==> src/rtl/ace_tape_pkg.sv <==
// Shared state codes and default timing constants for the Jupiter Ace tape player.
// Benches override the timing parameters on the top module with short values.
package ace_tape_pkg;

    localparam logic [2:0] ST_IDLE   = 3'd0;
    localparam logic [2:0] ST_LEADER = 3'd1;
    localparam logic [2:0] ST_SYNC_H = 3'd2;
    localparam logic [2:0] ST_SYNC_L = 3'd3;
    localparam logic [2:0] ST_DATA_H = 3'd4;
    localparam logic [2:0] ST_DATA_L = 3'd5;
    localparam logic [2:0] ST_WAIT   = 3'd6;
    localparam logic [2:0] ST_TRAIL  = 3'd7;

    localparam int DEF_LEADER_HALF  = 4030;
    localparam int DEF_LEADER_COUNT = 8192;
    localparam int DEF_SYNC_HI      = 1300;
    localparam int DEF_SYNC_LO      = 1420;
    localparam int DEF_ZERO_HALF    = 1590;
    localparam int DEF_ONE_HALF     = 3180;
    localparam int DEF_END_HALF     = 3180;
    localparam int DEF_CW           = 16;

endpackage

==> src/rtl/tape_halfperiod_timer.sv <==
// Half-period down-counter: load a length, get a one-cycle expire on the period's final cycle.
// freeze holds the count and suppresses expire.
module tape_halfperiod_timer
    import ace_tape_pkg::*;
#(
    parameter int CW = DEF_CW
) (
    input  logic          clk,
    input  logic          reset,
    input  logic          load,
    input  logic [CW-1:0] load_val,
    input  logic          freeze,
    output logic          expire
);

    logic [CW-1:0] count;

    // count holds cycles remaining after the current one
    always_ff @(posedge clk) begin
        if (reset) begin
            count <= '0;
        end else if (load) begin
            count <= load_val - 1'b1;
        end else if (!freeze && count != '0) begin
            count <= count - 1'b1;
        end
    end

    assign expire = (count == '0) && !freeze;

endmodule

==> src/rtl/ace_tape_player.sv <==
// Jupiter Ace tape-signal generator: bytes in, ear square wave out (leader, sync, MSB-first bits, trailer).
// Define ACE_TAPE_PAUSE_EN to add a `pause` input that freezes the waveform sequence.
module ace_tape_player
    import ace_tape_pkg::*;
#(
    parameter int LEADER_HALF  = DEF_LEADER_HALF,
    parameter int LEADER_COUNT = DEF_LEADER_COUNT,
    parameter int SYNC_HI      = DEF_SYNC_HI,
    parameter int SYNC_LO      = DEF_SYNC_LO,
    parameter int ZERO_HALF    = DEF_ZERO_HALF,
    parameter int ONE_HALF     = DEF_ONE_HALF,
    parameter int END_HALF     = DEF_END_HALF,
    parameter int CW           = DEF_CW
) (
    input  logic       clk,
    input  logic       reset,
`ifdef ACE_TAPE_PAUSE_EN
    input  logic       pause,
`endif
    input  logic       start,
    input  logic [7:0] data_in,
    input  logic       data_valid,
    input  logic       data_last,
    output logic       data_ready,
    output logic       ear,
    output logic       busy,
    output logic       underrun
);

    localparam int LW = $clog2(LEADER_COUNT + 1);

    logic [2:0]    state, state_nx;
    logic          ear_nx, busy_nx, underrun_nx;
    logic [LW-1:0] half_idx, half_idx_nx;
    logic [2:0]    bit_idx, bit_idx_nx;
    logic [7:0]    shifter, shifter_nx;
    logic          shift_last, shift_last_nx;
    logic          held, hold_last;
    logic [7:0]    hold_byte;
    logic          take, consume, want_fetch, freeze, expire, tmr_load;
    logic [CW-1:0] tmr_val;

    function automatic logic [CW-1:0] bit_half(input logic b);
        return b ? CW'(ONE_HALF) : CW'(ZERO_HALF);
    endfunction

`ifdef ACE_TAPE_PAUSE_EN
    assign freeze = pause;
`else
    assign freeze = 1'b0;
`endif

    assign take       = data_valid && !held;
    assign data_ready = !held;

    always_ff @(posedge clk) begin
        if (reset) begin
            held <= 1'b0;
        end else if (take) begin
            held <= 1'b1;
        end else if (consume) begin
            held <= 1'b0;
        end
    end

    always_ff @(posedge clk) begin
        if (take) begin
            hold_byte <= data_in;
            hold_last <= data_last;
        end
    end

    // Every transition reloads the timer so the next half starts with no gap cycle
    always_comb begin
        state_nx      = state;
        ear_nx        = ear;
        busy_nx       = busy;
        underrun_nx   = underrun;
        half_idx_nx   = half_idx;
        bit_idx_nx    = bit_idx;
        shifter_nx    = shifter;
        shift_last_nx = shift_last;
        tmr_load      = 1'b0;
        tmr_val       = '0;
        consume       = 1'b0;
        want_fetch    = 1'b0;
        if (!freeze) begin
            case (state)
                ST_IDLE: if (start) begin
                    state_nx    = ST_LEADER;
                    ear_nx      = 1'b1;
                    busy_nx     = 1'b1;
                    underrun_nx = 1'b0;
                    half_idx_nx = '0;
                    tmr_load    = 1'b1;
                    tmr_val     = CW'(LEADER_HALF);
                end
                ST_LEADER: if (expire) begin
                    tmr_load = 1'b1;
                    if (half_idx == LW'(LEADER_COUNT - 1)) begin
                        state_nx = ST_SYNC_H;
                        ear_nx   = 1'b1;
                        tmr_val  = CW'(SYNC_HI);
                    end else begin
                        half_idx_nx = half_idx + 1'b1;
                        ear_nx      = !ear;
                        tmr_val     = CW'(LEADER_HALF);
                    end
                end
                ST_SYNC_H: if (expire) begin
                    state_nx = ST_SYNC_L;
                    ear_nx   = 1'b0;
                    tmr_load = 1'b1;
                    tmr_val  = CW'(SYNC_LO);
                end
                ST_SYNC_L: want_fetch = expire;
                ST_DATA_H: if (expire) begin
                    state_nx = ST_DATA_L;
                    ear_nx   = 1'b0;
                    tmr_load = 1'b1;
                    tmr_val  = bit_half(shifter[7]);
                end
                ST_DATA_L: if (expire) begin
                    if (bit_idx != 3'd0) begin
                        shifter_nx = {shifter[6:0], 1'b0};
                        bit_idx_nx = bit_idx - 1'b1;
                        state_nx   = ST_DATA_H;
                        ear_nx     = 1'b1;
                        tmr_load   = 1'b1;
                        tmr_val    = bit_half(shifter[6]);
                    end else if (shift_last) begin
                        state_nx = ST_TRAIL;
                        ear_nx   = 1'b1;
                        tmr_load = 1'b1;
                        tmr_val  = CW'(END_HALF);
                    end else begin
                        want_fetch = 1'b1;
                    end
                end
                ST_WAIT: want_fetch = held;
                ST_TRAIL: if (expire) begin
                    state_nx = ST_IDLE;
                    ear_nx   = 1'b0;
                    busy_nx  = 1'b0;
                end
                default: begin
                    state_nx = ST_IDLE;
                    ear_nx   = 1'b0;
                    busy_nx  = 1'b0;
                end
            endcase
            if (want_fetch) begin
                if (held) begin
                    consume       = 1'b1;
                    shifter_nx    = hold_byte;
                    shift_last_nx = hold_last;
                    bit_idx_nx    = 3'd7;
                    state_nx      = ST_DATA_H;
                    ear_nx        = 1'b1;
                    tmr_load      = 1'b1;
                    tmr_val       = bit_half(hold_byte[7]);
                end else begin
                    underrun_nx = 1'b1;
                    state_nx    = ST_WAIT;
                    ear_nx      = 1'b0;
                end
            end
        end
    end

    always_ff @(posedge clk) begin
        if (reset) begin
            state      <= ST_IDLE;
            ear        <= 1'b0;
            busy       <= 1'b0;
            underrun   <= 1'b0;
            half_idx   <= '0;
            bit_idx    <= '0;
            shift_last <= 1'b0;
        end else begin
            state      <= state_nx;
            ear        <= ear_nx;
            busy       <= busy_nx;
            underrun   <= underrun_nx;
            half_idx   <= half_idx_nx;
            bit_idx    <= bit_idx_nx;
            shift_last <= shift_last_nx;
        end
    end

    always_ff @(posedge clk) begin
        shifter <= shifter_nx;
    end

    tape_halfperiod_timer #(.CW(CW)) u_timer (
        .clk      (clk),
        .reset    (reset),
        .load     (tmr_load),
        .load_val (tmr_val),
        .freeze   (freeze),
        .expire   (expire)
    );

endmodule

==> config.mk <==
export PLATFORM = asap7
export DESIGN_NAME = ace_tape_player
export DESIGN_NICKNAME = d
export VERILOG_FILES = /design/src/rtl/ace_tape_pkg.sv /design/src/rtl/tape_halfperiod_timer.sv /design/src/rtl/ace_tape_player.sv
export SDC_FILE = /design/constraint.sdc
export NUM_CORES = 1
export LEC_CHECK = 0
export BUFFER_PORTS_ARGS = -buffer_cell BUFx2_ASAP7_75t_R
export CAP_MARGIN = 20
export CORE_ASPECT_RATIO = 1.2
export CORE_MARGIN = 1.5
export CORE_UTILIZATION = 50
export CORNER = TC
export CTS_CLUSTER_DIAMETER = 25
export CTS_CLUSTER_SIZE = 10
export DETAILED_ROUTE_END_ITERATION = 6
export PLACE_DENSITY = 0.71
export SLEW_MARGIN = 30
export SYNTH_ARGS = -nofsm -noshare
export SYNTH_HDL_FRONTEND = slang
export SYNTH_HIERARCHICAL = 1
export SYNTH_MINIMUM_KEEP_SIZE = 0
export SYNTH_SLANG_ARGS = --single-unit
==> constraint.sdc <==
# times in ps, capacitances in fF
create_clock -name clk -period 560 [get_ports clk]
set_clock_uncertainty 20 [all_clocks]
set_input_delay 112 -clock clk [delete_from_list [all_inputs] [get_ports clk]]
set_output_delay 112 -clock clk [all_outputs]
set_load 1 [all_outputs]
==> asap7_excerpts/config.mk <==
# From asap7/config.mk (excerpt)
# A value set with ?= is a default, which the design's own settings replace.
export DONT_USE_CELLS          = *x1p*_ASAP7* *xp*_ASAP7*
export DONT_USE_CELLS          += SDF* ICG*
export IO_PLACER_H             ?= M4
export IO_PLACER_V             ?= M5
export PLACE_DENSITY ?= 0.60
export MIN_ROUTING_LAYER       ?= M2
export MIN_CLK_ROUTING_LAYER   ?= M4
export MAX_ROUTING_LAYER       ?= M7
==> asap7_excerpts/tech.lef <==
# From asap7/lef/asap7_tech_1x_201209.lef (excerpt)
LAYER M1
  TYPE ROUTING ;
  DIRECTION VERTICAL ;
  PITCH 0.036 ;
  WIDTH 0.018 ;
END M1
LAYER M2
  TYPE ROUTING ;
  DIRECTION HORIZONTAL ;
  WIDTH 0.018 ;
  PITCH 0.045 0.036 ;
END M2
LAYER M3
  TYPE ROUTING ;
  DIRECTION VERTICAL ;
  PITCH 0.036 ;
  WIDTH 0.018 ;
END M3
LAYER M4
  TYPE ROUTING ;
  DIRECTION HORIZONTAL ;
  PITCH 0.048 ;
  WIDTH 0.024 ;
END M4
LAYER M5
  TYPE ROUTING ;
  DIRECTION VERTICAL ;
  PITCH 0.048 ;
  WIDTH 0.024 ;
END M5
LAYER M6
  TYPE ROUTING ;
  DIRECTION HORIZONTAL ;
  PITCH 0.064 ;
  WIDTH 0.032 ;
END M6
LAYER M7
  TYPE ROUTING ;
  DIRECTION VERTICAL ;
  PITCH 0.064 ;
  WIDTH 0.032 ;
  TYPE ROUTING ;
  DIRECTION VERTICAL ;
END M7
# From asap7/lef/asap7sc7p5t_28_R_1x_220121a.lef (excerpt)
SITE asap7sc7p5t
  CLASS CORE ;
  SIZE 0.054 BY 0.270 ;
END asap7sc7p5t
==> asap7_excerpts/setRC.tcl <==
# From asap7/setRC.tcl (excerpt)
# kohm/um and fF/um, for estimates until the routed wires are extracted.
set_layer_rc -layer M2 -resistance 4.62311E-02 -capacitance 1.84542E-01
set_layer_rc -layer M3 -resistance 3.63251E-02 -capacitance 1.53955E-01
set_layer_rc -layer M4 -resistance 2.03083E-02 -capacitance 1.89434E-01
set_layer_rc -layer M5 -resistance 1.93005E-02 -capacitance 1.71593E-01
set_layer_rc -layer M6 -resistance 1.18619E-02 -capacitance 1.76146E-01
set_layer_rc -layer M7 -resistance 1.25311E-02 -capacitance 1.47030E-01
set_wire_rc -signal -resistance 3.23151E-02 -capacitance 1.73323E-01
set_wire_rc -clock -resistance 5.13971E-02 -capacitance 1.44549E-01
==> asap7_excerpts/cells.lib <==
/* Parts of the Liberty data used for synthesis and timing (excerpt, values as in the source). It
   holds, for a selection of cell families, the type with the most total area after synthesis of run
   1. It also covers part of the worst setup path after synthesis of run 1. Some of that path's arcs
   have their delay table, with only the index points near the path's slews and loads. Where several
   tables fit an arc's edges, the slowest sets its delay; tables that set no delay on this path are
   left out. Units and nominal conditions, the same in each file, are given once. Other cells,
   attributes and tables are omitted. */
/* asap7/lib/NLDM/asap7sc7p5t_AO_RVT_TT_nldm_211120.lib.gz */
library (asap7sc7p5t_AO_RVT_TT_nldm_211120) {
  delay_model : table_lookup;
  capacitive_load_unit (1,ff);
  leakage_power_unit : "1pW";
  time_unit : "1ps";
  voltage_unit : "1V";
  nom_temperature : 25;
  nom_voltage : 0.7;
  operating_conditions (PVT_0P7V_25C) {
    process : 1;
    temperature : 25;
    voltage : 0.7;
  }
  cell (AO21x1_ASAP7_75t_R) {
    area : 0.08748;
    leakage_power () {
      value : 121.333;
    }
    pin (Y) {
      direction : output;
      function : "(A1 * A2) + (B)";
    }
    pin (A1) {
      direction : input;
      capacitance : 0.556025;
    }
    pin (A2) {
      direction : input;
      capacitance : 0.57002;
    }
    pin (B) {
      direction : input;
      capacitance : 0.570737;
    }
  }
}
/* asap7/lib/NLDM/asap7sc7p5t_INVBUF_RVT_TT_nldm_220122.lib.gz */
library (asap7sc7p5t_INVBUF_RVT_TT_nldm_211120) {
  lu_table_template (delay_template_7x7_x1) {
    variable_1 : input_net_transition;
    variable_2 : total_output_net_capacitance;
  }
  cell (BUFx6f_ASAP7_75t_R) {
    area : 0.1458;
    pin (Y) {
      direction : output;
      function : "A";
      timing () {
        related_pin : "A";
        timing_sense : positive_unate;
        timing_type : combinational;
        cell_rise (delay_template_7x7_x1) {
          index_1 ("5, 10, 20");
          index_2 ("2.88, 5.76, 11.52");
          values ( \
            "14.6889, 17.1104, 21.3629", \
            "16.4199, 18.8364, 23.095", \
            "19.7255, 22.1322, 26.3731" \
          );
        }
      }
    }
    pin (A) {
      direction : input;
      capacitance : 1.20287;
    }
  }
  cell (INVx8_ASAP7_75t_R) {
    area : 0.1458;
    pin (Y) {
      direction : output;
      function : "!A";
      timing () {
        related_pin : "A";
        timing_sense : negative_unate;
        timing_type : combinational;
        cell_fall (delay_template_7x7_x1) {
          index_1 ("10, 20, 40");
          index_2 ("5.76, 11.52");
          values ( \
            "7.63751, 10.2272", \
            "9.94705, 13.3265", \
            "12.9758, 17.6664" \
          );
        }
      }
    }
    pin (A) {
      direction : input;
      capacitance : 4.61057;
    }
  }
}
/* asap7/lib/NLDM/asap7sc7p5t_OA_RVT_TT_nldm_211120.lib.gz */
library (asap7sc7p5t_OA_RVT_TT_nldm_211120) {
  cell (OA211x2_ASAP7_75t_R) {
    area : 0.11664;
    leakage_power () {
      value : 158.446;
    }
    pin (Y) {
      direction : output;
      function : "(A1 * B * C) + (A2 * B * C)";
    }
    pin (A1) {
      direction : input;
      capacitance : 0.488092;
    }
    pin (A2) {
      direction : input;
      capacitance : 0.516908;
    }
    pin (B) {
      direction : input;
      capacitance : 0.393812;
    }
    pin (C) {
      direction : input;
      capacitance : 0.404454;
    }
  }
}
/* asap7/lib/NLDM/asap7sc7p5t_SEQ_RVT_TT_nldm_220123.lib */
library (asap7sc7p5t_SEQ_RVT_TT_nldm_220123) {
  lu_table_template (delay_template_7x7) {
    variable_1 : input_net_transition;
    variable_2 : total_output_net_capacitance;
  }
  cell (DFFHQNx1_ASAP7_75t_R) {
    area : 0.2916;
    leakage_power () {
      value : 229.737;
    }
    pin (QN) {
      direction : output;
      function : "IQN";
      timing () {
        related_pin : "CLK";
        timing_sense : non_unate;
        timing_type : rising_edge;
        cell_rise (delay_template_7x7) {
          index_1 ("5, 10");
          index_2 ("2.88, 5.76");
          values ( \
            "59.6949, 73.0025", \
            "61.4278, 74.7336" \
          );
        }
      }
    }
    pin (CLK) {
      direction : input;
      capacitance : 0.474736;
    }
    pin (D) {
      direction : input;
      capacitance : 0.558822;
    }
    ff (IQN,IQNN) {
      clocked_on : "CLK";
      next_state : "!D";
    }
  }
}
/* asap7/lib/NLDM/asap7sc7p5t_SIMPLE_RVT_TT_nldm_211120.lib.gz */
library (asap7sc7p5t_SIMPLE_RVT_TT_nldm_211120) {
  lu_table_template (delay_template_7x7_x1) {
    variable_1 : input_net_transition;
    variable_2 : total_output_net_capacitance;
  }
  cell (AND4x1_ASAP7_75t_R) {
    area : 0.10206;
    pin (Y) {
      direction : output;
      function : "(A * B * C * D)";
      timing () {
        related_pin : "C";
        timing_sense : positive_unate;
        timing_type : combinational;
        cell_rise (delay_template_7x7_x1) {
          index_1 ("5, 10, 20, 40");
          index_2 ("1.44, 2.88");
          values ( \
            "33.2844, 40.2622", \
            "34.2981, 41.2794", \
            "36.1195, 43.0939", \
            "39.5005, 46.5106" \
          );
        }
      }
    }
    pin (A) {
      direction : input;
      capacitance : 0.59462;
    }
    pin (B) {
      direction : input;
      capacitance : 0.552521;
    }
    pin (C) {
      direction : input;
      capacitance : 0.549304;
    }
    pin (D) {
      direction : input;
      capacitance : 0.567779;
    }
  }
  cell (NAND2x1_ASAP7_75t_R) {
    area : 0.08748;
    pin (Y) {
      direction : output;
      function : "(!A) + (!B)";
      timing () {
        related_pin : "A";
        timing_sense : negative_unate;
        timing_type : combinational;
        cell_rise (delay_template_7x7_x1) {
          index_1 ("20, 40");
          index_2 ("0.72, 1.44");
          values ( \
            "15.7507, 18.7545", \
            "21.3315, 25.3203" \
          );
        }
      }
    }
    pin (A) {
      direction : input;
      capacitance : 0.990183;
    }
    pin (B) {
      direction : input;
      capacitance : 0.990331;
    }
  }
  cell (OR3x1_ASAP7_75t_R) {
    area : 0.08748;
    leakage_power () {
      value : 98.7865;
    }
    pin (Y) {
      direction : output;
      function : "(A) + (B) + (C)";
      timing () {
        related_pin : "B";
        timing_sense : positive_unate;
        timing_type : combinational;
        cell_fall (delay_template_7x7_x1) {
          index_1 ("5, 10");
          index_2 ("2.88, 5.76");
          values ( \
            "36.947, 47.2419", \
            "38.094, 48.3869" \
          );
        }
      }
    }
    pin (A) {
      direction : input;
      capacitance : 0.591509;
    }
    pin (B) {
      direction : input;
      capacitance : 0.553062;
    }
    pin (C) {
      direction : input;
      capacitance : 0.553348;
    }
  }
  cell (XOR2x2_ASAP7_75t_R) {
    area : 0.16038;
    pin (Y) {
      direction : output;
      function : "(A * !B) + (!A * B)";
      timing () {
        related_pin : "B";
        timing_sense : negative_unate;
        timing_type : combinational;
        when : "A";
        cell_rise (delay_template_7x7_x1) {
          index_1 ("10, 20, 40");
          index_2 ("1.44, 2.88");
          values ( \
            "34.2749, 38.0655", \
            "37.7394, 41.5295", \
            "43.6157, 47.4716" \
          );
        }
      }
    }
    pin (A) {
      direction : input;
      capacitance : 0.920837;
    }
    pin (B) {
      direction : input;
      capacitance : 0.972031;
    }
  }
}
After elaboration in Yosys (flattened, before gate mapping):

Index checks and enable logic that the tools add are counted.

* input port bits: 13
* register bits: 58

* multiplexer cells: 72
* add/subtract/negate cells: 4
* eq/ne operators: 21
* reductions and logical operators: 20

Operator list (number)
* 12-bit two-way mux: 10
* 16-bit two-way mux: 4
* 12-bit one-hot mux with 5 select lines: 1
* 3-bit two-way mux: 15
* 14-bit two-way mux: 3
* 8-bit two-way mux: 5
* 16-bit by 1-bit subtractor with 16-bit output, second input constant: 2
* 14-bit one-hot mux with 2 select lines: 1
* 1-bit two-way mux: 26
* 3-bit != test, second input constant: 7
* 3-bit one-hot mux with 6 select lines: 1
* 16-bit zero test: 1
* 16-bit nonzero test: 1
* 14-bit by 1-bit adder with 14-bit output, second input constant: 1
* 14-bit by 13-bit equality test with 1-bit output, second input constant: 1
* 3-bit equality test, second input constant: 4
* 11-bit two-way mux: 1
* 9-bit AND reduction: 1
* 2-bit != test, second input constant: 4
* 2-bit nonzero test: 4
* 7-bit nonzero test: 1
* 3-bit by 2-bit equality test with 1-bit output, second input constant: 2
* 1-bit one-hot mux with 3 select lines: 2
* 6-bit AND reduction: 1
* 16 further kinds: 18

Longest topological paths before layout:

Gate-level depths: netlist of run 1.

* depth after elaboration: 8
* depth in mapped cells: 18

Hierarchy:

Netlist of run 1, hierarchy kept.

Modules (own cells, without submodules)
* ace_tape_player: instances 1, cells each 246, seq. area each 12.247 um2, area each 32.309 um2
* tape_halfperiod_timer: instances 1, cells each 195, seq. area each 4.666 um2, area each 22.934 um2

Least setup slack after synthesis of run 1:

Ideal clock, no wire load.

* kind: register to register
* start point: reg u_timer.count[3]
* end point: reg u_timer.count[10]
* data arrival time: 567.8 ps
* stages on the path, launching flop included: 18
* data required time: 519.5 ps
* buffers on the path: 2
* setup slack: -48.3 ps
* path through: DFFHQNx1 AND4x1 AND4x1 AND2x2 AND2x2 AND4x2 OR3x1 BUFx6f NAND2x1 NAND2x1 AO21x1 BUFx12f INVx8 OR3x1 AO21x1 OR3x1 XOR2x2 AO32x1

* elaborated cells on any way between the ends: 21
* classes of those cells: 2 x add/sub; 16 x mux; 3 x reduce/logical

RTL lines
* start, declared: RTL line tape_halfperiod_timer.sv:16 `logic [CW-1:0] count;`
* start signal, assigned: RTL line tape_halfperiod_timer.sv:23 `count <= load_val - 1'b1;`
* start signal, assigned: RTL line tape_halfperiod_timer.sv:25 `count <= count - 1'b1;`
* 16-bit zero test (*): RTL line tape_halfperiod_timer.sv:29 `assign expire = (count == '0) && !freeze;`
* named net expire: RTL line ace_tape_player.sv:40 `logic take, consume, want_fetch, freeze, expire, tmr_load;`
* 1-bit two-way mux (on tied branches)
* 1-bit one-hot mux with 3 select lines: RTL line ace_tape_player.sv:88 `case (state)`
* 1-bit two-way mux: RTL line ace_tape_player.sv:153 `if (held) begin`
* 1-bit two-way mux (*): RTL line ace_tape_player.sv:152 `if (want_fetch) begin`
* named net tmr_load: RTL line ace_tape_player.sv:40
* 16-bit two-way mux / 2-bit nonzero test (equally long branches)

Mark *: on every way through the listed nets, which the timed path passes. The rest lies on a longest branch. The select of a mux whose other input is x is not followed.
A chain may end at the register's enable or synchronous reset.

Worst setup path in the final report of run 1:

* start point: reg u_timer.count[15]
* end point: reg u_timer.count[10]

The elaborated chain is that of the path after synthesis.

Use of the excerpt's cells after synthesis of run 1:

Cells by type
* DFFHQNx1: number 58, total area 16.913 um2
* OR3x1: number 37, total area 3.237 um2
* AO21x1: number 32, total area 2.799 um2
* OA211x2: number 22, total area 2.566 um2
* NAND2x1: number 28, total area 2.449 um2
* AND4x1: number 13, total area 1.327 um2
* XOR2x2: number 6, total area 0.962 um2
* BUFx6f: number 3, total area 0.437 um2
* INVx8: number 1, total area 0.146 um2
* types not in the excerpt (36): number 241, total area 24.407 um2
* all cells: number 441, total area 55.244 um2

Slew, load and delay along the worst setup path after synthesis of run 1:

Ideal clock, no wire load.

* kind: register to register
* launch clock arrival: 0.0 ps

Arcs
* DFFHQNx1: arc CLK to QN, transitions rise to rise, input transition 0.0 ps, fanout 6, load capacitance 4.60 fF, cell delay 65.9 ps
* AND4x1: arc B to Y, transitions rise to rise, input transition 51.2 ps, fanout 1, load capacitance 0.55 fF, cell delay 36.4 ps
* AND4x1: arc C to Y, transitions rise to rise, input transition 13.9 ps, fanout 3, load capacitance 1.63 fF, cell delay 35.9 ps
* AND2x2: arc B to Y, transitions rise to rise, input transition 22.5 ps, fanout 6, load capacitance 3.34 fF, cell delay 29.3 ps
* AND2x2: arc B to Y, transitions rise to rise, input transition 20.0 ps, fanout 6, load capacitance 3.75 fF, cell delay 29.6 ps
* AND4x2: arc C to Y, transitions rise to rise, input transition 22.0 ps, fanout 2, load capacitance 3.04 fF, cell delay 43.8 ps
* OR3x1: arc B to Y, transitions rise to rise, input transition 24.3 ps, fanout 1, load capacitance 1.20 fF, cell delay 21.6 ps
* BUFx6f: arc A to Y, transitions rise to rise, input transition 14.4 ps, fanout 10, load capacitance 8.16 fF, cell delay 22.0 ps
* NAND2x1: arc B to Y, transitions rise to fall, input transition 16.3 ps, fanout 5, load capacitance 3.41 fF, cell delay 18.0 ps
* NAND2x1: arc A to Y, transitions fall to rise, input transition 26.4 ps, fanout 2, load capacitance 1.09 fF, cell delay 19.2 ps
* AO21x1: arc B to Y, transitions rise to rise, input transition 20.2 ps, fanout 5, load capacitance 4.96 fF, cell delay 35.8 ps
* BUFx12f: arc A to Y, transitions rise to rise, input transition 46.9 ps, fanout 9, load capacitance 11.13 fF, cell delay 28.7 ps
* INVx8: arc A to Y, transitions rise to fall, input transition 14.8 ps, fanout 10, load capacitance 6.14 fF, cell delay 8.9 ps
* OR3x1: arc B to Y, transitions fall to fall, input transition 9.3 ps, fanout 6, load capacitance 3.32 fF, cell delay 39.5 ps
* AO21x1: arc A2 to Y, transitions fall to fall, input transition 28.9 ps, fanout 7, load capacitance 5.04 fF, cell delay 41.2 ps
* OR3x1: arc A to Y, transitions fall to fall, input transition 37.7 ps, fanout 1, load capacitance 0.96 fF, cell delay 35.7 ps
* XOR2x2: arc B to Y, transitions fall to rise, input transition 14.2 ps, fanout 1, load capacitance 0.44 fF, cell delay 33.1 ps
* AO32x1: arc B1 to Y, transitions rise to rise, input transition 8.5 ps, fanout 1, load capacitance 0.56 fF, cell delay 23.0 ps

* data arrival time: 567.8 ps
* data required time: 519.5 ps
* setup slack: -48.3 ps

==> results by group, run 1 <==
Timing
  – Fin crit share: 98.5%
  – RSZ-0062 raised after global routing: true
  – Min cycle time layout: 552 ps
  – Hold Worst Slack: 31.5 ps
  – Final setup viols: 0
  – Max Slew Vio Count: 0
  – Fin. Hold Viols: 0
  – Worst Tran Pin Value: 109 ps
  – Fmax: 1.81 GHz
  – Slew headroom: 65.8%

Synthesis
  – Yosys reg bits: 58
  – Synthesized area: 55.2 sq um
  – Syn avg cell area: 0.125 sq um
  – Seq/Total Area, Yosys: 30.6%
  – Yosys warning count: 33
  – Synth cell types: 45
  – Post-Syn Instances: 441

Layout
  – Fill cell count: 564
  – Area grow syn2layout: 14.5%
  – Net count reported at finish: 513
  – Area occupied by multi-input gates: 34.5 sq um
  – Layout cell share with drive strength beyond 1: 36.4%
  – N_diodes: 0
  – Reg area: 16.9 sq um

Clocking
  – Skew-Pair Late Insertion Delay: 62 ps
  – Hold buffers post-CTS: 0
  – CTS tree: done
  – Clock Sink Count: 58
  – CTS Buf Count: 9
  – H-tree Lvls: 3
  – CTS root buf: BUFx4
  – CTS Buffer Depth: 2
  – Clock slew at reported path FFs: 22 ps

Global routing
  – Number of global-route vias before repair: 3832
  – Busiest grt layer: M3
  – M3 Use GR: 16.2%
  – GRT M4 Usage: 1.82%
  – Total GRT Usage: 7.43%
  – M2 Usage GRT: 15.3%
  – First-pass GRT wire length: 1790 um
  – Largest net degree at the start of global routing: 29
  – Grt ovf: 0

Routing
  – Wirelength per Cell: 1.91 um
  – Drt pass-1 iters: 4
  – ANT nets after route: 0
  – DRT iter0 DRCs: 144
  – WL M3: 600 um
  – Vias: 4270
  – M4 Wirelength: 78 um
  – M2 wire length: 412 um
  – WL final: 1120 um
  – Drt via density: 7.25
  – DRC: 0

Die
  – CORE AREA: 108 sq um
  – Io pins: 17
  – Die H: 14.5 um
  – Die Area: 183 sq um
  – DIE WIDTH: 12.6 um
  – Starting Density: 51.0%
  – Core Rows: 42

Pwr
  – Internal power: 422 uW
  – Max VDD drop: 0.00338 V
  – Overall Power: 681 uW
  – Power share of the combinational group: 57.6%
  – Switch Pwr: 259 uW
  – PwrDens: 10800 mW/mm^2
  – Clock share of power: 16.9%
  – Sw Ratio: 38.0%
  – Leakage power: 56.9 nW
  – Sequential power share: 25.5%

Worst setup path
  – Setup CP Type: flop to flop
  – Arr. time, crit path: 582 ps
  – CP Capture Type: flop
  – Req. time, crit path: 590 ps
  – CP max FO: 28
  – Critical Path Source Type: flop

Worst hold path
  – Worst min path class: flop to flop

Flow run
  – Max_cap viols: 0

Place
  – Port bufs: 16
  – Routability Congestion: 0.626
  – Estimated wirelength of the detail-placed design: 830 um

Outcome
  – Status: complete, no violations
## path summary, 6_finish.rpt
check / from / endpoint / slack (ps) / cells past startpoint
max: u_timer/count[15]$_SDFFE_PP0P_ / u_timer/count[10]$_SDFFE_PP0P_ / 8 / 16
min: shifter[1]$_DFF_P_ / shifter[1]$_DFF_P_ / 31 / 1
max reg2reg: u_timer/count[15]$_SDFFE_PP0P_ / u_timer/count[10]$_SDFFE_PP0P_ / 8 / 16
min reg2reg: shifter[1]$_DFF_P_ / shifter[1]$_DFF_P_ / 31 / 1
## repair_timing
item | 4_1_cts | 5_1_grt
endpoints found under the setup margin | 0 | 10
setup buffers | 0 | 5
gates resized for setup | 0 | 3
## state kept, by name, indices dropped and copies added (netlist names)
register,flops
shifter,8
hold_byte,8
half_idx,14
hold_last,1
held,1
u_timer/count,16
state,3
bit_idx,3
ear,1
underrun,1
busy,1
shift_last,1
## synthesized netlist by cell type, drive strengths merged
library cell	count	area, sq um
AND2	20	1.92
AND3	18	1.59
AND4	15	1.56
AND5	1	0.117
AO21	33	2.90
AO22	3	0.394
AO221	6	0.875
AO32	4	0.467
AOI21	9	1.05
AOI211	1	0.175
AOI22	1	0.146
BUF	23	2.32
DFFHQN	58	16.9
INV	37	1.75
NAND2	29	2.60
NAND3	1	0.160
NOR2	30	2.68
NOR3	3	0.612
OA21	12	1.22
OA211	22	2.57
OA22	1	0.146
OA222	1	0.175
OA31	5	1.09
OA33	7	1.02
OAI21	21	2.45
OR2	13	1.22
OR3	37	3.24
OR4	11	1.12
OR5	4	0.467
TIELO	1	0.0437
XNOR2	8	1.28
XOR2	6	0.962
## stage by stage
stage / setup TNS (ps) / utilization [%] / std cells / setup WS (ps) / cell area (sq um)
4_1_cts: 0 / 57.8 / 583 / 1.41 / 62.6
6_report: 0 / 58.3 / 589 / 8.43 / 63.2
3_3_place_gp: 0 / 55.8 / 567 / 10.3 / 60.5
2_1_floorplan: -46.3 / - / 456 / -10.8 / 56.2
5_1_grt: -2.50 / 58.3 / 589 / -1.64 / 63.2
3_5_place_dp: 0 / 55.8 / 567 / 6.35 / 60.5
## power by group through the flow
stage                     Clock, mW  Sequential [mW]  Combinational, mW
after floorplan                   0            0.185              0.319
after global placement            0            0.179              0.373
after detailed placement          0            0.179              0.375
after CTS                     0.116            0.174              0.376
after global routing          0.120            0.175              0.406
final                         0.115            0.174              0.392
## cell families after synthesis
logic type / share of synthesized area [%]
AOI/OAI and AO/OA: 26.6
xor gates and xnor gates: 4.06
buffers and inverters: 7.36
DFF: 30.6
other: 0.0792
and+or+nand+nor: 31.3
## metal layers
metal  vias to the layer above  share of wire, %
M1                        1696                 -
M2                        2311                37
M6                           0                 0
M5                           0               2.9
M4                          36               6.9
M3                         227                53
M7                           -                 0
## area by class of cell
| cell class | count | area share [%] |
|---|---|---|
| clock buffers | 14 | 3.09 |
| clock inverters | 2 | 0.231 |
| flip-flops and latches | 58 | 26.7 |
| tie cells | 16 | 1.11 |
| well taps | 84 | 3.87 |
| inverters | 37 | 2.77 |
| repair buffers | 55 | 7.42 |
| multi-input cells | 322 | 54.6 |
| repair inverters | 1 | 0.138 |
## cells in the final DEF (no fill, tap or decap), types with 9 or more instances in the layout
cell type,Yosys,layout
BUFx3,3,38
OR2x2,12,12
AND2x2,17,14
BUFx2,15,17
NAND2x1,28,27
OR4x1,11,11
AND3x1,17,17
NOR2x1,29,29
DFFHQNx1,58,58
TIELOx1,1,16
INVx1,34,34
AO21x1,32,29
OA211x2,22,22
AOI21x1,9,9
OA21x2,12,12
AND4x1,13,12
OR3x1,37,36
OAI21x1,21,21
BUFx4,0,9
## worst max-delay path, stage by stage (launching register included)
cell and delay, ps:
DFFHQNx1 62, AND4x1 37, AND4x2 39, AND2x4 21, AND2x4 22, AND4x2 44, OR3x1 28, NAND2x2 13
NAND2x1 14, AO21x2 34, BUFx10 38, NOR2x1 14, AO21x1 27, OR3x1 30, OR3x1 31, XOR2x2 33
AO32x1 25
(Power assumes the default switching activity.)
==> run 2, diff against run 1 <==
CELL_PAD_IN_SITES_DETAIL_PLACEMENT = 1   (was unset)
CELL_PAD_IN_SITES_GLOBAL_PLACEMENT = 2   (was unset)
CORE_UTILIZATION = 37   (was 50)
PLACE_DENSITY = unset   (was 0.71)
PLACE_DENSITY_LB_ADDON = 0.1   (was unset)
==> run 2 against run 1 <==
Against the previous run:
- sequential cell count unchanged
- utilization down 14 points
- clock power up 14%
- final cell count up 4.6%
- largest cell class unchanged
- highest routed layer unchanged
==> results by group, run 2 (synthesis results as in run 1) <==
Outcome
  – Status: complete, no violations

Place
  – Routability Congestion: 0.526
  – Area after DPL: 61.1 sq um
  – DP Worst Slack: 6.21 ps
  – Estimated wirelength of the detail-placed design: 962 um
  – Post-Place Cells: 583
  – Port bufs: 16

Global routing
  – First-pass GRT wire length: 2020 um
  – Largest net degree at the start of global routing: 22
  – Grt ovf: 0
  – Total GRT Usage: 6.93%
  – Number of global-route vias before repair: 4109

Clocking
  – CTS Buffer Depth: 2
  – Clock slew at reported path FFs: 24 ps
  – CTS tree: done
  – H-tree Lvls: 3
  – Clock Sink Count: 58
  – Skew-Pair Late Insertion Delay: 65 ps
  – CTS Buf Count: 9
  – CTS root buf: BUFx4

Die
  – Io pins: 17
  – DIE WIDTH: 14.2 um
  – Starting Density: 37.5%
  – Core Rows: 49
  – Die H: 16.4 um
  – Die Area: 232 sq um
  – CORE AREA: 147 sq um

Layout
  – Commonest non-fill, non-tap cell in the layout: DFFHQNx1
  – Net count reported at finish: 526
  – Layout cell share with drive strength beyond 1: 38.2%
  – Biggest registers after layout: u_timer/count: 16 flops, half_idx: 14 flops
  – Largest reg by FF count: u_timer/count
  – Post-Route Utilization: 44.5%
  – N_diodes: 0
  – Commonest cells after routing, fill and taps aside: 58 x DFFHQNx1, 47 x BUFx3, 35 x OR3x1
  – Max reg flops: 16
  – Post-route cell area: 65.5 sq um
  – Finished Layout Cells: 616
  – Area grow syn2layout: 18.6%
  – Fill cell count: 953

Worst setup path
  – Start point of the critical path: u_timer/count[1]$_SDFFE_PP0P_
  – CP Capture Type: flop
  – Crit path largest cell delay: 59 ps
  – R2R Path End: u_timer/count[14]$_SDFFE_PP0P_
  – Reg2Reg Depth: 15
  – Arr. time, crit path: 596 ps
  – Worst r2r src: u_timer/count[1]$_SDFFE_PP0P_
  – CP max FO: 7
  – Critical Path Source Type: flop
  – Critical path endpoint: u_timer/count[14]$_SDFFE_PP0P_
  – Cells along the critical path: AND4x1 -> AND4x2 -> AND2x4 -> AND2x4 -> AND4x2 -> OR3x1 -> NAND2x2 -> NAND2x1 -> AO21x2 -> INVx8 -> OR3x1 -> AO21x2 -> OR5x1 -> OA211x2 -> OA31x2
  – Req. time, crit path: 600 ps
  – R2r setup slk: 4 ps
  – Setup CP Type: flop to flop
  – Critical path's slowest cell: OR5x1

Timing
  – Final setup margin: 3.91 ps
  – Fin crit share: 99.3%
  – Fmax: 1.80 GHz
  – Max Slew Vio Count: 0
  – Final setup viols: 0
  – RSZ-0062 raised after global routing: true
  – Slew headroom: 63.4%
  – Min cycle time layout: 556 ps
  – Worst Tran Pin Value: 117 ps
  – Hold Worst Slack: 31.7 ps
  – Fin. Hold Viols: 0

Routing
  – ANT nets after route: 0
  – DRC: 0
  – Wirelength per Cell: 2.14 um
  – Drt pass-1 iters: 4
  – DRT iter0 DRCs: 133
  – WL final: 1320 um
  – Drt via density: 6.97
  – Vias: 4292

Worst hold path
  – Worst min path class: flop to flop

Pwr
  – PwrDens: 11000 mW/mm^2
  – Max VDD drop: 0.00341 V
  – Leakage power: 59.8 nW

Flow run
  – Max_cap viols: 0
==> run 2: worst min path at each step <==
stage | startpoint | to | slack, ps | depth (start not counted)
3_3_place_gp | shifter[5]$_DFF_P_ | shifter[5]$_DFF_P_ | 31 | 1
5_1_grt | shifter[1]$_DFF_P_ | shifter[1]$_DFF_P_ | 33 | 1
3_5_place_dp | shifter[4]$_DFF_P_ | shifter[4]$_DFF_P_ | 32 | 1
2_1_floorplan | shifter[1]$_DFF_P_ | shifter[1]$_DFF_P_ | 30 | 1
4_1_cts | shifter[5]$_DFF_P_ | shifter[5]$_DFF_P_ | 32 | 1
6_report | shifter[1]$_DFF_P_ | shifter[1]$_DFF_P_ | 32 | 1
==> run 2: layout make-up <==
| class | count | area (sq um) | share of cell area [%] |
|---|---|---|---|
| multi-input cells | 322 | 34.6 | 52.8 |
| flip-flops and latches | 58 | 16.9 | 25.8 |
| tie cells | 16 | 0.700 | 1.07 |
| inverters | 37 | 1.75 | 2.67 |
| clock inverters | 4 | 0.612 | 0.935 |
| repair inverters | 1 | 0.0875 | 0.134 |
| clock buffers | 12 | 2.00 | 3.05 |
| well taps | 98 | 2.86 | 4.36 |
| repair buffers | 68 | 6.02 | 9.19 |
==> run 2: routing by layer <==
| layer | routed length (um) | global-route usage [%] |
|---|---|---|
| M7 | 0 | 0 |
| M6 | 0 | 0 |
| M5 | 24 | 1.82 |
| M4 | 46 | 2.04 |
| M3 | 700 | 14.9 |
| M2 | 546 | 14.7 |
==> run 2: critical path: cells and delay by family, from the launching register on <==
family | cells | cell delay (ps)
simple gates | 10 | 316
compound gates | 4 | 140
flops | 1 | 57
buf+inv | 1 | 14
==> run 2: through the flow <==
step	total power [mW]	setup TNS [ps]
2_1_floorplan	0.503	-46.3
3_3_place_gp	0.562	0
3_5_place_dp	0.563	0
4_1_cts	0.691	0
5_1_grt	0.743	-33.9
6_report	0.718	0
==> run 2: power by group <==
group	leakage [nW]	internal, mW	switching, mW
clock	3.31	0.0760	0.0548
combinational	43.6	0.209	0.205
sequential	12.9	0.159	0.0148
total	59.8	0.443	0.274
==> run 2: timing repair <==
action                                  in CTS  in global routing
resized for setup                            0                  6
setup buffers                                0                 15
endpoints found under the setup margin       0                  4
hold buffers                                 0                  0
==> run 3, diff against run 2 <==
REMOVE_ABC_BUFFERS = 1   (was unset)
==> run 3 against run 2 <==
Against the previous run:
- sequential cell count is the same
- fmax grew 1.5%
- via count shrank 1.5%
- critical path depth is the same
- final cell count shrank 0.65%
- sequential power is essentially flat
- setup slack gained 8.1 ps
- wire length shrank 2.2%
- first-iteration DRC count shrank 21%
- critical path type unchanged
- critical endpoint unchanged
==> results by group, run 3 (synthesis results as in run 1) <==
Layout
  – Commonest non-fill, non-tap cell in the layout: DFFHQNx1
  – N_diodes: 0
  – Max reg flops: 16
  – Post-route cell area: 64.6 sq um
  – Fill cell count: 972
  – Biggest registers after layout: u_timer/count: 16 flops, half_idx: 14 flops
  – Largest reg by FF count: u_timer/count
  – Commonest cells after routing, fill and taps aside: 58 x DFFHQNx1, 46 x BUFx3, 37 x OR3x1
  – Layout cell share with drive strength beyond 1: 37.0%
  – Area grow syn2layout: 17.0%
  – Net count reported at finish: 522

Clocking
  – CTS Buffer Depth: 2
  – Clock Sink Count: 58
  – Skew-Pair Late Insertion Delay: 63 ps
  – Hold buffers post-CTS: 0
  – CTS root buf: BUFx4
  – CTS tree: done
  – H-tree Lvls: 3
  – Clock slew at reported path FFs: 23 ps
  – CTS Buf Count: 9

Timing
  – Fin. Hold Viols: 0
  – Slew headroom: 60.2%
  – RSZ-0062 raised after global routing: true
  – Final setup viols: 0
  – Fin crit share: 97.9%
  – Max Slew Vio Count: 0
  – Min cycle time layout: 548 ps
  – Final setup margin: 12.0 ps
  – Worst Tran Pin Value: 127 ps
  – Fmax: 1.82 GHz
  – Hold Worst Slack: 31.3 ps

Place
  – Routability Congestion: 0.528
  – Area after DPL: 61.9 sq um
  – DP Worst Slack: -4.60 ps
  – Estimated wirelength of the detail-placed design: 980 um
  – Port bufs: 16

Global routing
  – Largest net degree at the start of global routing: 21
  – Grt ovf: 0
  – First-pass GRT wire length: 2050 um
  – Total GRT Usage: 7.05%
  – Number of global-route vias before repair: 4207

Worst setup path
  – R2r setup slk: 12 ps
  – Setup CP Type: flop to flop
  – CP max FO: 11
  – CP Capture Type: flop
  – Req. time, crit path: 599 ps
  – Critical Path Source Type: flop
  – Arr. time, crit path: 587 ps

Routing
  – Drt pass-1 iters: 4
  – Vias: 4226
  – DRT iter0 DRCs: 105
  – ANT nets after route: 0
  – Wirelength per Cell: 2.10 um
  – WL final: 1290 um
  – DRC: 0
  – Drt via density: 6.91

Die
  – Starting Density: 37.5%
  – Io pins: 17
  – DIE WIDTH: 14.2 um
  – Core Rows: 49
  – Die Area: 232 sq um
  – Die H: 16.4 um
  – CORE AREA: 147 sq um

Pwr
  – PwrDens: 11000 mW/mm^2
  – Leakage power: 58.6 nW
  – Max VDD drop: 0.00502 V

Outcome
  – Status: complete, no violations

Flow run
  – Max_cap viols: 0

Worst hold path
  – Worst min path class: flop to flop
[run 3: cell type report]
class	instances	area, sq um	area share, %
clock inverter	1	0.0729	0.113
clock buffer	15	2.30	3.56
timing repair buffer	65	5.63	8.71
multi-input combinational	322	34.4	53.2
tap	98	2.86	4.42
inverter	37	1.75	2.71
tie	16	0.700	1.08
sequential	58	16.9	26.2
[run 3: worst max-delay path, cell delays in order, from the launching register on]
cell      delay, ps
DFFHQNx1         59
AND4x1           38
AND4x1           37
AND2x2           26
AND2x4           22
AND4x2           37
OR3x1            22
NAND2x1          14
NAND2x1          17
AO21x2           33
INVx8            15
OR4x1            39
AO221x1          38
OR5x1            58
OA211x2          38
OA31x2           25
[run 3: stage by stage]
step                      std cells  utilization (%)  power, mW  setup TNS [ps]
after floorplan                 433                -      0.478           -2396
after global placement          595             42.0      0.575           -3.28
after detailed placement        595             42.0      0.576           -14.0
after CTS                       611             43.7      0.704               0
after global routing            612             43.9      0.736           -1.24
final                           612             43.9      0.711               0
[run 3: final timing paths]
check / to / start / cells past startpoint
worst max-delay path: u_timer/count[14]$_SDFFE_PP0P_ / u_timer/count[9]$_SDFFE_PP0P_ / 15
worst min-delay path: shifter[4]$_DFF_P_ / shifter[4]$_DFF_P_ / 1
worst max register to register: u_timer/count[14]$_SDFFE_PP0P_ / u_timer/count[9]$_SDFFE_PP0P_ / 15
worst min register to register: shifter[4]$_DFF_P_ / shifter[4]$_DFF_P_ / 1
[run 3: repair_timing]
action                                 4_1_cts  5_1_grt
setup endpoints to repair                    7        6
pin swaps                                    0        8
setup buffers                                0        1
resized for setup                            1        9
endpoints found under the hold margin        0        0
[run 3: routing by layer]
layer  GRT usage [%]  wire length [um]  vias up
M1                 -                 -     1713
M2              14.3               509     2378
M3              15.9               703      115
M4              1.92                51       20
M5              1.70                24        0
M6                 0                 0        0
M7                 0                 0        -
[run 3: power by group]
part	switching, mW	internal (mW)
sequential	0.0163	0.159
combinational	0.200	0.205
clock	0.0496	0.0805
total	0.266	0.444
